File: config.mk
export PLATFORM = asap7
export DESIGN_NAME = tick_generator
export DESIGN_NICKNAME = d
export VERILOG_FILES = /design/src/rtl/tick_generator.sv
export SDC_FILE = /design/constraint.sdc
export NUM_CORES = 1
export LEC_CHECK = 0
export BUFFER_PORTS_ARGS = -buffer_cell BUFx2_ASAP7_75t_R
export CORE_MARGIN = 1.2
export CORE_UTILIZATION = 50
export CORNER = BC
export DETAILED_ROUTE_END_ITERATION = 10
export PLACE_DENSITY = 0.75
export SYNTH_ARGS = -nofsm -noshare
export SYNTH_HDL_FRONTEND = slang
export SYNTH_SLANG_ARGS = --single-unit
export TNS_END_PERCENT = 100
File: constraint.sdc
# times in ps, capacitances in fF
create_clock -name clk_in -period 850 [get_ports clk_in]
set_input_delay 127.5 -clock clk_in [delete_from_list [all_inputs] [get_ports clk_in]]
set_output_delay 127.5 -clock clk_in [all_outputs]
set_load 2 [all_outputs]
File: src/rtl/tick_generator.sv
// Multi-channel programmable tick generator: per-channel one-cycle ticks
// and 50 % square waves derived from one system clock.
module tick_generator #(
    parameter int CLK_HZ = 50_000_000,
    parameter int NCH    = 4,
    parameter int CW     = 32,
    parameter int CHW    = (NCH > 1) ? $clog2(NCH) : 1
) (
    input  logic           clk_in,
    input  logic           rst,
    input  logic           en,
    input  logic           sync,
    input  logic           cfg_we,
    input  logic [CHW-1:0] cfg_ch,
    input  logic [CW-1:0]  cfg_div,
    output logic [NCH-1:0] tick,
    output logic [NCH-1:0] sq,
    output logic [NCH-1:0] busy
);

    localparam logic [CW-1:0] RST_DIV = CW'(CLK_HZ);

    logic [NCH-1:0][CW-1:0] div_q, div_d;
    logic [NCH-1:0][CW-1:0] cnt_q, cnt_d;
    logic [NCH-1:0]         tick_q, tick_d;
    logic [NCH-1:0]         sq_q, sq_d;
    logic [NCH-1:0]         wr_sel;

    // Out-of-range channel indices select nothing.
    always_comb begin
        wr_sel = '0;
        for (int k = 0; k < NCH; k++) begin
            wr_sel[k] = cfg_we && (int'(cfg_ch) == k);
        end
    end

    always_comb begin
        div_d  = div_q;
        cnt_d  = cnt_q;
        tick_d = '0;
        sq_d   = sq_q;
        for (int k = 0; k < NCH; k++) begin
            if (sync || wr_sel[k]) begin
                cnt_d[k] = '0;
                if (wr_sel[k]) begin
                    div_d[k] = cfg_div;
                end
            end else if (div_q[k] == '0) begin
                cnt_d[k] = '0;
            end else if (en) begin
                if (cnt_q[k] == div_q[k] - CW'(1)) begin
                    cnt_d[k]  = '0;
                    tick_d[k] = 1'b1;
                    sq_d[k]   = ~sq_q[k];
                end else begin
                    cnt_d[k] = cnt_q[k] + CW'(1);
                end
            end
        end
    end

    always_ff @(posedge clk_in) begin
        if (rst) begin
            for (int k = 0; k < NCH; k++) begin
                div_q[k] <= RST_DIV >> k;
            end
            cnt_q  <= '0;
            tick_q <= '0;
            sq_q   <= '0;
        end else begin
            div_q  <= div_d;
            cnt_q  <= cnt_d;
            tick_q <= tick_d;
            sq_q   <= sq_d;
        end
    end

    always_comb begin
        busy = '0;
        for (int k = 0; k < NCH; k++) begin
            busy[k] = |div_q[k];
        end
    end

    assign tick = tick_q;
    assign sq   = sq_q;

endmodule
==> results of run 1 <==
[per-layer routing]
| metal | track usage [%] | part of all wire, % | up-vias | wire length (µm) |
|---|---|---|---|---|
| M7 | 0 | 0 | - | 0 |
| M6 | 0 | 0 | 0 | 0 |
| M5 | 1.15 | 1.7 | 0 | 80 |
| M4 | 2.02 | 10 | 50 | 476 |
| M3 | 19.6 | 50 | 762 | 2360 |
| M2 | 22.4 | 38 | 8774 | 1780 |
| M1 | - | - | 6191 | - |
[final cells by class]
cell class / count / area, µm² / share of cell area [%]
sequential: 264 / 77.0 / 31.8
clock buffer: 20 / 5.47 / 2.26
tap: 158 / 4.61 / 1.91
timing repair buffer: 55 / 4.08 / 1.69
clock inverter: 5 / 0.758 / 0.314
multi-input combinational: 1318 / 147 / 60.8
inverter: 67 / 2.95 / 1.22
[cell usage after synthesis]
cell type	count	area, µm²
AO211x2	2	0.467
OA21x2	17	1.74
OA31x2	1	0.219
OR2x2	87	7.61
AO31x2	3	0.700
AND3x2	1	0.102
AO22x1	2	0.262
OR4x2	1	0.117
OR4x1	53	5.41
AO32x1	7	0.816
BUFx4f	2	0.233
DFFHQNx1	264	77.0
AOI21x1	23	2.68
AND2x2	57	4.99
MAJx2	1	0.131
OR3x2	1	0.102
AND5x1	35	4.08
NOR2x1	16	1.40
AND5x2	3	0.875
OA211x2	98	11.4
AOI211x1	6	1.05
OR5x1	28	3.27
XNOR2x2	120	19.2
AO21x1	75	6.56
INVx1	67	2.93
AND3x1	139	12.2
BUFx2	90	6.56
XOR2x2	131	21.0
BUFx6f	1	0.146
NOR3x1	5	0.802
NAND3x1	16	2.57
OAI22x1	3	0.437
AO221x1	2	0.292
OAI21x1	34	3.97
AND4x2	9	1.05
BUFx3	20	1.75
AND4x1	95	9.70
NAND2x1	169	14.8
OR3x1	78	6.82
[path summary, 6_finish.rpt]
| check | startpoint | endpoint | slack (ps) |
|---|---|---|---|
| hold reg to reg | sq[2]$_SDFFE_PP0P_ | sq[2]$_SDFFE_PP0P_ | 46 |
| hold / removal | sq[2]$_SDFFE_PP0P_ | sq[2]$_SDFFE_PP0P_ | 46 |
| setup / recovery | div_q[64]$_SDFFE_PP0P_ | busy[2] | 382 |
| setup reg to reg | div_q[64]$_SDFFE_PP0P_ | cnt_q[90]$_SDFFE_PP0P_ | 406 |
[sequential cells by signal (all words and copies together), names as in the netlist]
register and cells:
sq 4, cnt_q 128, tick 4, div_q 128
[critical path, stage by stage (launching register included)]
cell and delay (ps):
DFFHQNx1 55, AND4x1 62, AND4x1 59, AND5x1 37, AND4x1 26, INVx1 12
BUFx2 18
[where the power goes]
| part | leakage [nW] | switching, W | internal [W] |
|---|---|---|---|
| Sequential | 41.6 | 0.0000190 | 0.000482 |
| Combinational | 115 | 0.0000531 | 0.0000597 |
| Clock | 5.87 | 0.000173 | 0.000186 |
| Total | 163 | 0.000245 | 0.000727 |
[stage by stage]
stage	setup slack (ps)	instances
2_1_floorplan	457	1762
3_3_place_gp	339	1862
3_5_place_dp	337	1862
4_1_cts	381	1887
5_1_grt	374	1887
6_report	382	1887
[cells by family (layout without fill, tap and decap cells)]
logic type	Yosys count	after routing	share of synthesized area (%)
AO/OA/AOI/OAI	273	273	13.0
buffers and inverters	180	147	4.94
XOR/XNOR	251	251	17.1
AND/OR/NAND/NOR	793	793	32.2
adder cells (fa/ha/maj)	1	1	0.0557
flip-flops	264	264	32.7
==> reports/metrics.sh, run 1 <==
RESULT_OF_THE_RUN='completed'
LAYOUT.CELLS.MOST_COMMON='DFFHQNx1'
FLOORPLAN.INITIALDENSITY_PCT=51.0
RR_WORST_DEPTH=8
CP-END-KIND='primary output'
SETUP_VIOL=0
WHS_PATH_DEPTH=3
CLOCK-ROOT-BUFFER='BUFx8'
DETAILROUTE.VIA_COUNT=15800
FIN_CRIT_PS=468
DRT_DRC_VIOLATIONS_LEFT=0
YOSYSWARNINGCOUNT=1
CRITPATHARRIVALTIME_PS=341
HTREE_LEVELS=1
BOUNDARYPINS=51
GRT_SETUP_UNREPAIRED='no'
SYN_AREA_UM2=235
POST_ROUTE_CELLS_DRIVE_ABOVE_1_SHARE_PCT=35.6
YOSYS.CELL_TYPES.COUNT=39
AVGVIACOUNTPERCELL=8.36
CP_DATA_REQUIRED_TIME_PS=723
CP_MAX_FO=14
POST_CTS_HOLD_BUFFER_COUNT=0
POSTSYNTHREGISTERBITS=264
PLACE.GP.CONGESTION=0.574
FINALCLOCKSKEW_PS=5.88
ROUTE.DETAILED.WL_PER_INST_UM=2.48
TIMING.HOLD.WORST.CLASS='reg2reg'
HIGHEST_COUNT_CELLS_IN_THE_LAYOUT_IGNORING_FILL_AND_TAPS='264 x DFFHQNx1, 169 x NAND2x1, 139 x AND3x1'
FIRST_PASS_GRT_WIRE_LENGTH_UM=7270
PIN_COUNT_OF_THE_BIGGEST_NET_ENTERING_GLOBAL_ROUTING=71
CTS_TREE='done'
DIE_X_UM=24.1
CORE-AREA_UM2=462
CLKSLEWWORSTSETUPHOLDPATHS_PS=16
ANTENNA_VIOLATING_NETS_POST_ROUTE=0
FILL_CELLS=2220
CTS_INSERTED_BUFFERS=15
LENGTH_OF_THE_FIRST_DETAILED_ROUTING_PASS_IN_ITERATIONS=4
FIN_NETS=1760
DIEHEIGHT_UM=24.1
TIMING_WORST_SETUP_PATH_TYPE='reg2out'
SYN-MEAN-INSTANCE-AREA_UM2=0.134
FIN_UTIL_PCT=52.3
HOLDWS_PS=46.1
TIGHTEST_SLEW_PS=202
DETAIL_ROUTE.ITER0.VIOLATIONS=339
ANTENNA_CELL_COUNT=0
VIAS_IN_THE_FIRST_GLOBAL_ROUTE=14200
REMAINING_MAX_SLEW_BUDGET_AT_THE_TIGHTEST_PIN_PCT=36.7
SLEW_VIOLATIONS=0
FINAL_DESIGN_AREA_NO_FILL_UM2=242
MAX_CLOCK_FREQ_MHz=2140
POST_DETAILED_ROUTING_WIRE_LENGTH_UM=4690
NUMBER_OF_STANDARD_CELLS_AFTER_SYNTHESIS=1762
WORST_IR_DROP_VDD_V=0.00330
CLOCK_SINKS=264
CLK-INSERTION-DELAY-LATE_PS=65
GR-USAGE-ALL-LAYERS_PCT=9.35
GR-TOTAL-OVERFLOW=0
CTS.REPAIR.RESIZED=0
POWER.DENSITY_CELL_AREA_nW_PER_UM2=4020
TOTAL_POWER_W=0.000973
FINAL_PERIOD_UTILIZATION_PCT=55.1
HOLD_VIOL=0
SYN_TO_FINAL_GROWTH_PCT=2.67
SYNTH.YOSYS.SEQ_AREA_SHARE_PCT=32.7
POST-DP-HPWL_UM=3420
SYNTH_FP_NETS=1801
POST-CTS-SETUP-BUFFER-COUNT=0
DRV_CAP=0
PORT_BUFFERS=50
TNS_PS=0
ROWS=79
WORST_SETUP_PATH_START_KIND='flop'
CLOCK_TREE.BUFFER_DEPTH=3
PLACED_AREA_UM2=235
FLOORPLAN.DIE_AREA_UM2=581
STATIC-LEAKAGE-POWER_nW=163
Note: power is estimated with default switching activity, not from simulation.
==> run 2: changes to the inputs <==
--- a/config.mk
+++ b/config.mk
@@ -5,6 +5,7 @@
 export SDC_FILE = /design/constraint.sdc
 export NUM_CORES = 1
 export LEC_CHECK = 0
+export ABC_AREA = 1
 export BUFFER_PORTS_ARGS = -buffer_cell BUFx2_ASAP7_75t_R
 export CORE_MARGIN = 1.2
 export CORE_UTILIZATION = 50
==> constraint.sdc (replaced) <==
# times in ps, capacitances in fF
create_clock -name clk_in -period 440 [get_ports clk_in]
set_input_delay 66 -clock clk_in [delete_from_list [all_inputs] [get_ports clk_in]]
set_output_delay 66 -clock clk_in [all_outputs]
set_load 2 [all_outputs]
==> reports/metrics.sh, run 2 <==
WORST_SETUP_PATH_START_KIND='flop'
CTS.REPAIR.RESIZED=0  # unchanged
WORST_IR_DROP_VDD_V=0.00319  # -3.2%
CLOCK-ROOT-BUFFER='BUFx8'
CORE-AREA_UM2=635  # +37%
CP-END-KIND='primary output'
POST-CTS-SETUP-BUFFER-COUNT=0  # unchanged
POWER.SWITCHING_W=0.000626  # +160%
TIMING.CRITICAL_PATH.CELLS='NAND2x2 -> NOR2x1 -> NAND2x1 -> NOR2x1 -> NAND2x1 -> NOR2x1 -> AND4x1 -> NAND2x1 -> BUFx2'
ANTENNA_VIOLATING_NETS_POST_ROUTE=0  # unchanged
SYNTH_AREA_LEADERS='DFFHQNx1 24%, NOR2x1 11%, XOR2x2 11%, NAND2x1 10%, NAND3x1 5.3%'
PIN_COUNT_OF_THE_BIGGEST_NET_ENTERING_GLOBAL_ROUTING=58  # -18%
AVGVIACOUNTPERCELL=7.15  # -14%
YOSYS.CELL_TYPES.COUNT=34  # -13%
LAYOUT.CELLS.MOST_COMMON='NOR2x1'
FINAL_PERIOD_UTILIZATION_PCT=87.4
REG2REG_SETUP_SLACK_PS=61  # -346 ps
HTREE_LEVELS=1  # unchanged
POWER.INTERNAL_W=0.00150  # +110%
PLACED_AREA_UM2=325  # +38%
DRV_CAP=0  # unchanged
SLOWEST_STAGE='DFFHQNx1'
POST_CTS_HOLD_BUFFER_COUNT=0  # unchanged
POWER.SWITCHING_FRACTION_PCT=29.4  # +4.2 points
SETUP_VIOL=0  # unchanged
REG2REG_FROM='div_q[33]$_SDFFE_PP0P_'
MAIN_SYNTH_FF_TYPE='DFFHQNx1'
WORST_STAGE_DELAY_ON_THE_CRITICAL_PATH_PS=51  # -11 ps
YOSYSWARNINGCOUNT=1  # unchanged
POST_DETAILED_ROUTING_WIRE_LENGTH_UM=6420  # +37%
POST-PLACE-WS_PS=76.0  # -261 ps
SYN_TO_FINAL_GROWTH_PCT=3.31
FIN_CRIT_PS=384
ASYNCSETRESETFLOPFRACSYNTH_PCT=0  # unchanged
FINALCLOCKSKEW_PS=6.96  # +1.08 ps
DIEHEIGHT_UM=27.7  # +15%
SYN_AREA_UM2=321  # +36%
LENGTH_OF_THE_FIRST_DETAILED_ROUTING_PASS_IN_ITERATIONS=4  # unchanged
SYN-MEAN-INSTANCE-AREA_UM2=0.118  # -11%
CLKSLEWWORSTSETUPHOLDPATHS_PS=13  # -3 ps
SYNTH_FP_NETS=2749  # +53%
REMAINING_MAX_SLEW_BUDGET_AT_THE_TIGHTEST_PIN_PCT=46.5  # +9.8 points
POWER.SEQUENTIAL.FRACTION_PCT=45.8  # -5.7 points
SYNTH.MOST_COMMON_CELL='NOR2x1'
POSTSYNTHREGISTERBITS=264  # unchanged
CTS_INSERTED_BUFFERS=16  # +1
GRT_SETUP_UNREPAIRED='no'
GR-USAGE-ALL-LAYERS_PCT=9.96  # +0.61 points
PLACED_CELLS_INCL_TAPS=2913  # +56%
CP_MAX_FO=11  # -3
VIAS_IN_THE_FIRST_GLOBAL_ROUTE=19800  # +40%
FINAL_DESIGN_AREA_NO_FILL_UM2=331  # +37%
ROUTE.DETAILED.WL_PER_INST_UM=2.18  # -12%
FIN_WS_PS=55.6  # -326 ps
SYNTH.TOP_CELLS.BY_COUNT='421 x NOR2x1, 384 x NAND2x1, 366 x INVx1'
RESULT_OF_THE_RUN='completed'
SYNTH_TOP_AREA_SHARE_PCT=24.0  # -8.7 points
DETAILROUTE.VIA_COUNT=21000  # +33%
HIGHEST_COUNT_CELLS_IN_THE_LAYOUT_IGNORING_FILL_AND_TAPS='421 x NOR2x1, 384 x NAND2x1, 365 x INVx1'
POST_ROUTE_CELLS_DRIVE_ABOVE_1_SHARE_PCT=23.7  # -12 points
SLEW_VIOLATIONS=0  # unchanged
HOLD_VIOL=0  # unchanged
CTS_TREE='done'
FIRST_PASS_GRT_WIRE_LENGTH_UM=10000  # +38%
SYNTH.YOSYS.SEQ_AREA_SHARE_PCT=24.0  # -8.7 points
CP_DATA_REQUIRED_TIME_PS=374  # -349 ps
POST-DP-HPWL_UM=5270  # +54%
NUMBER_OF_STANDARD_CELLS_AFTER_SYNTHESIS=2710  # +54%
PORT_BUFFERS=50  # unchanged
CLK-INSERTION-DELAY-LATE_PS=68  # +3 ps
TNS_PS=0  # unchanged
GR-TOTAL-OVERFLOW=0  # unchanged
FIN_NETS=2737  # +56%
MAX_CLOCK_FREQ_MHz=2600
DIE_X_UM=27.7  # +15%
TIGHTEST_SLEW_PS=171  # -31.4 ps
LAYOUT_TOP_REGISTERS='cnt_q (128), div_q (128)'
BOUNDARYPINS=51  # unchanged
REGTOREGENDPOINT='cnt_q[37]$_SDFFE_PP0P_'
DETAIL_ROUTE.ITER0.VIOLATIONS=313  # -7.7%
FILL_CELLS=3187  # +44%
POST-SYNTH-TOP-AREA-CELL='DFFHQNx1'
RR_WORST_DEPTH=14  # +6
ANTENNA_CELL_COUNT=0  # unchanged
CLOCK_SINKS=264  # unchanged
LAYOUT.CELLS.NON_FILLER=2941  # +56%
SETUP.WORST_PATH.START='div_q[64]$_SDFFE_PP0P_'
ROWS=93  # +18%
PLACE.GP.CONGESTION=0.607  # +5.7%
POWER.DENSITY_CELL_AREA_nW_PER_UM2=6420  # +60%
CP-ENDPOINT='busy[2]'
CLOCK_NETWORK_FRACTION_OF_TOTAL_POWER_PCT=33.9  # -3.0 points
TIMING.HOLD.WORST.CLASS='in2reg'
FLOORPLAN.DIE_AREA_UM2=768  # +32%
DRT_DRC_VIOLATIONS_LEFT=0  # unchanged
COMB_POWER_SHARE_PCT=20.3  # +8.7 points
CRITPATHARRIVALTIME_PS=318  # -22 ps
FLOORPLAN.INITIALDENSITY_PCT=50.5  # -0.46 points
STATIC-LEAKAGE-POWER_nW=212  # +30%
CLOCK_TREE.BUFFER_DEPTH=3  # unchanged
TIMING_WORST_SETUP_PATH_TYPE='reg2out'
==> run 2: cell types whose count changed in the layout (fill, tap and decap cells not counted), sizes merged, moves of 90 or more <==
| cell | delta |
|---|---|
| INV | +300 |
| NAND3 | +90 |
| OA21 | +103 |
| NAND2 | +230 |
| XOR2 | +96 |
| NOR2 | +424 |
==> run 2: metrics by stage <==
step                      hold WS [ps]  util (%)  power [W]
final                             17.2      52.2    0.00213
after global routing              11.9      52.2    0.00217
after CTS                         11.9      52.2    0.00213
after detailed placement          40.0      51.1    0.00143
after global placement            39.3      51.1    0.00143
after floorplan                   38.4         -    0.00139
==> run 2: cells by family (layout without fill, tap and decap cells) <==
| logic type | Yosys count | in the layout | synth area share, % |
|---|---|---|---|
| flip-flops | 264 | 264 | 24.0 |
| AND/OR/NAND/NOR | 1220 | 1220 | 38.3 |
| XOR/XNOR | 293 | 293 | 14.7 |
| AO/OA/AOI/OAI | 467 | 467 | 15.4 |
| buffers and inverters | 466 | 464 | 7.58 |
==> run 2: worst max-delay path, delay by kind of cell (launching register included) <==
kind | cells | cell delay (ps)
flops | 1 | 51
buf+inv | 1 | 19
simple gates | 8 | 179
==> run 2: cell type report <==
cell class / instances / area [µm²] / share of cell area (%)
Inverter: 368 / 16.1 / 4.87
Sequential cell: 264 / 77.0 / 23.2
Clock inverter: 4 / 0.642 / 0.194
Clock buffer: 24 / 5.93 / 1.79
Timing Repair Buffer: 68 / 5.39 / 1.63
Multi-Input combinational cell: 1980 / 219 / 66.2
Tap cell: 233 / 6.79 / 2.05
==> run 2: layer usage <==
layer,GRT usage [%],wire [µm]
M2,23.9,2500
M3,21.4,3250
M4,1.73,603
M5,0.936,79
M6,0,1
M7,0,0
==> run 2: worst min-delay path by stage <==
stage                     slack [ps]              startpoint                 endpoint  depth (start not counted)
after global routing              12              cfg_div[6]  div_q[102]$_SDFFE_PP0P_                          2
after floorplan                   38  div_q[38]$_SDFFE_PP1P_   div_q[38]$_SDFFE_PP1P_                          1
after detailed placement          40  div_q[38]$_SDFFE_PP1P_   div_q[38]$_SDFFE_PP1P_                          1
after global placement            39  div_q[38]$_SDFFE_PP1P_   div_q[38]$_SDFFE_PP1P_                          1
after CTS                         12              cfg_div[6]  div_q[102]$_SDFFE_PP0P_                          2
final                             17              cfg_div[6]  div_q[102]$_SDFFE_PP0P_                          2
==> run 2: power groups by stage <==
stage | combinational, W | clock, W | sequential (W)
floorplan | 0.000393 | 0 | 0.000992
global placement | 0.000425 | 0 | 0.00100
detailed placement | 0.000429 | 0 | 0.00100
CTS | 0.000430 | 0.000725 | 0.000974
global route | 0.000448 | 0.000752 | 0.000974
finish | 0.000432 | 0.000720 | 0.000973
==> run 3: changes to the inputs <==
==> constraint.sdc (replaced) <==
# times in ps, capacitances in fF
create_clock -name clk_in -period 440 [get_ports clk_in]
set_input_delay 0 -clock clk_in [delete_from_list [all_inputs] [get_ports clk_in]]
set_output_delay 0 -clock clk_in [all_outputs]
set_load 2 [all_outputs]
==> reports/metrics.sh, run 3 (synthesis results as in run 2) <==
RESULT_OF_THE_RUN='completed'
POST-DP-HPWL_UM=5190  # -1.4%
HOLD_PATH_STARTPOINT='cfg_div[12]'
DETAIL_ROUTE.ITER0.VIOLATIONS=401  # +28%
HOLD_VIOL=0  # unchanged
CP_DATA_REQUIRED_TIME_PS=492  # +118 ps
FIN_CRIT_PS=380  # -4.63 ps
WHS_PATH_DEPTH=6  # +4
VIAS_IN_THE_FIRST_GLOBAL_ROUTE=20700  # +4.4%
DIEHEIGHT_UM=27.7  # unchanged
CTS_TREE='done'
FILL_CELLS=3183  # -0.13%
ANTENNA_VIOLATING_NETS_POST_ROUTE=0  # unchanged
FLOORPLAN.DIE_AREA_UM2=768  # unchanged
POWER.SEQUENTIAL.FRACTION_PCT=44.7  # -1.1 points
TOTAL_POWER_W=0.00217  # +2.3%
CP_MAX_FO=32  # +21
LAYOUT_TOP_REGISTERS='cnt_q (128), div_q (128)'
REG2REG_FROM='div_q[33]$_SDFFE_PP0P_'
LENGTH_OF_THE_FIRST_DETAILED_ROUTING_PASS_IN_ITERATIONS=4  # unchanged
TIMING.HOLD.WORST_ENDPOINT='div_q[76]$_SDFFE_PP1P_'
CLKSLEWWORSTSETUPHOLDPATHS_PS=14  # +2 ps
CRITPATHARRIVALTIME_PS=432  # +113 ps
TNS_PS=0  # unchanged
HOLDWS_PS=3.11  # -14.1 ps
POWER.SWITCHING_W=0.000643  # +2.8%
ROUTE.DETAILED.WL_PER_INST_UM=2.16  # -1.3%
HTREE_LEVELS=1  # unchanged
PLACE.GP.CONGESTION=0.602  # -0.82%
POWER.INTERNAL_W=0.00153  # +2.1%
FIRST_PASS_GRT_WIRE_LENGTH_UM=10500  # +4.1%
CLOCK-ROOT-BUFFER='BUFx8'
TIMING.HOLD.WORST.CLASS='in2reg'
POST_DETAILED_ROUTING_WIRE_LENGTH_UM=6690  # +4.1%
TIMING_WORST_SETUP_PATH_TYPE='reg2reg'
COMB_POWER_SHARE_PCT=21.5  # +1.2 points
FIN_NETS=2899  # +5.9%
SEQUENTIAL_CELL_AREA_UM2=77.0  # unchanged
WL_M4_UM=697  # +16%
FLOORPLAN.INITIALDENSITY_PCT=50.5  # unchanged
DRT_DRC_VIOLATIONS_LEFT=0  # unchanged
FINAL_PERIOD_UTILIZATION_PCT=86.3  # -1.1 points
LAYOUT.CELLS.MOST_COMMON='NOR2x1'
RR_WORST_DEPTH=14  # unchanged
CP-END-KIND='flop'
DIE_X_UM=27.7  # unchanged
REGTOREGENDPOINT='cnt_q[33]$_SDFFE_PP0P_'
CTS_INSERTED_BUFFERS=16  # unchanged
CLK-INSERTION-DELAY-LATE_PS=70  # +2 ps
PORT_BUFFERS=50  # unchanged
FINALCLOCKSKEW_PS=6.73  # -0.229 ps
BOUNDARYPINS=51  # unchanged
AREA_OCCUPIED_BY_MULTI_INPUT_GATES_UM2=219  # unchanged
CLOCK_NETWORK_FRACTION_OF_TOTAL_POWER_PCT=33.8  # about the same
POST_ROUTE_CELLS_DRIVE_ABOVE_1_SHARE_PCT=28.0  # +4.3 points
DETAILROUTE.VIA_COUNT=21900  # +4.0%
GR-USAGE-ALL-LAYERS_PCT=10.4  # +0.46 points
POWER.SWITCHING_FRACTION_PCT=29.6  # +0.14 points
GR-TOTAL-OVERFLOW=0  # unchanged
CLOCK_SINKS=264  # unchanged
GRT_SETUP_UNREPAIRED='no'
TOP_LAYER='M6'
POWER.DENSITY_CELL_AREA_nW_PER_UM2=6330  # -1.3%
STATIC-LEAKAGE-POWER_nW=219  # +3.6%
CORE-AREA_UM2=635  # unchanged
PIN_COUNT_OF_THE_BIGGEST_NET_ENTERING_GLOBAL_ROUTING=66  # +14%
POST-CTS-SETUP-BUFFER-COUNT=0  # unchanged
REG2REG_SETUP_SLACK_PS=60  # about the same
AVGVIACOUNTPERCELL=7.05  # -1.4%
FINAL_DESIGN_AREA_NO_FILL_UM2=343  # +3.6%
M3WIRELENGTH_UM=3380  # +4.3%
DRV_CAP=0  # unchanged
SETUP_VIOL=0  # unchanged
REMAINING_MAX_SLEW_BUDGET_AT_THE_TIGHTEST_PIN_PCT=30.0  # -17 points
TIGHTEST_SLEW_PS=224  # +53.0 ps
HIGHEST_COUNT_CELLS_IN_THE_LAYOUT_IGNORING_FILL_AND_TAPS='421 x NOR2x1, 384 x NAND2x1, 365 x INVx1'
SLEW_VIOLATIONS=0  # unchanged
CLOCK_TREE.BUFFER_DEPTH=3  # unchanged
WORST_IR_DROP_VDD_V=0.00312  # -2.3%
ANTENNA_CELL_COUNT=0  # unchanged
WORST_SETUP_PATH_START_KIND='flop'
ROWS=93  # unchanged
SYN_TO_FINAL_GROWTH_PCT=7.07
ROUTEDLENGTHM2_UM=2500  # +0.28%
MAX_CLOCK_FREQ_MHz=2630  # +1.2%
PLACED_AREA_UM2=324  # -0.13%
-- run 3: changes by cell type in the layout (fill, tap and decap cells not counted), sizes merged --
cell     change
CKINVDC      +1
BUF        +161
-- run 3: what timing repair did --
action                                 in CTS  in global routing
setup endpoints to repair                   0                  0
gates resized for setup                     0                  0
endpoints found under the hold margin     170                  0
hold buffers                              167                  0
-- run 3: per-layer routing --
layer / vias up / track usage (%)
M7: - / 0
M6: 0 / 0
M5: 8 / 1.16
M4: 75 / 2.56
M3: 996 / 22.5
M2: 11900 / 24.0
M1: 8869 / -
-- run 3: worst max-delay path: stages, from the launching register on --
cell and delay (ps):
DFFHQNx1 49, NAND2x2 20, NOR2x2 20, NAND2x2 32, NOR2x1 36, NAND2x1 26
XNOR2x2 29, AND2x2 16, AND2x2 16, NAND2x1 10, NOR3x1 12, NAND2x1 12
OAI21x1 8, BUFx3 35, NOR2x1 16
-- run 3: how the worst max path moves through the flow --
stage	start	endpoint	slack, ps
after detailed placement	div_q[33]$_SDFFE_PP0P_	cnt_q[33]$_SDFFE_PP0P_	75
final	div_q[33]$_SDFFE_PP0P_	cnt_q[33]$_SDFFE_PP0P_	60
after floorplan	div_q[97]$_SDFFE_PP0P_	cnt_q[110]$_SDFFE_PP0P_	117
after global placement	div_q[33]$_SDFFE_PP0P_	cnt_q[32]$_SDFFE_PP0P_	79
after CTS	div_q[33]$_SDFFE_PP0P_	cnt_q[33]$_SDFFE_PP0P_	69
after global routing	div_q[33]$_SDFFE_PP0P_	cnt_q[33]$_SDFFE_PP0P_	46
-- run 3: final cells by class --
| class | instances | share of cell area (%) |
|---|---|---|
| Inverter | 368 | 4.70 |
| Tap cell | 233 | 1.98 |
| Sequential cell | 264 | 22.4 |
| Clock buffer | 23 | 1.73 |
| Clock inverter | 5 | 0.280 |
| Timing Repair Buffer | 230 | 4.99 |
| Multi-Input combinational cell | 1980 | 63.9 |
-- run 3: power by group through the flow --
stage / clock, W / combinational [W] / sequential [W]
global placement: 0 / 0.000425 / 0.00100
floorplan: 0 / 0.000393 / 0.000992
CTS: 0.000738 / 0.000463 / 0.000974
global route: 0.000764 / 0.000484 / 0.000973
detailed placement: 0 / 0.000429 / 0.00100
finish: 0.000734 / 0.000467 / 0.000972
-- run 3: per-stage QoR --
stage	setup WS (ps)	cells	util, %
floorplan	117	2710	-
global placement	79.0	2908	51.1
detailed placement	74.6	2908	51.1
CTS	69.0	3103	54.1
global route	46.2	3103	54.1
finish	60.3	3103	54.1
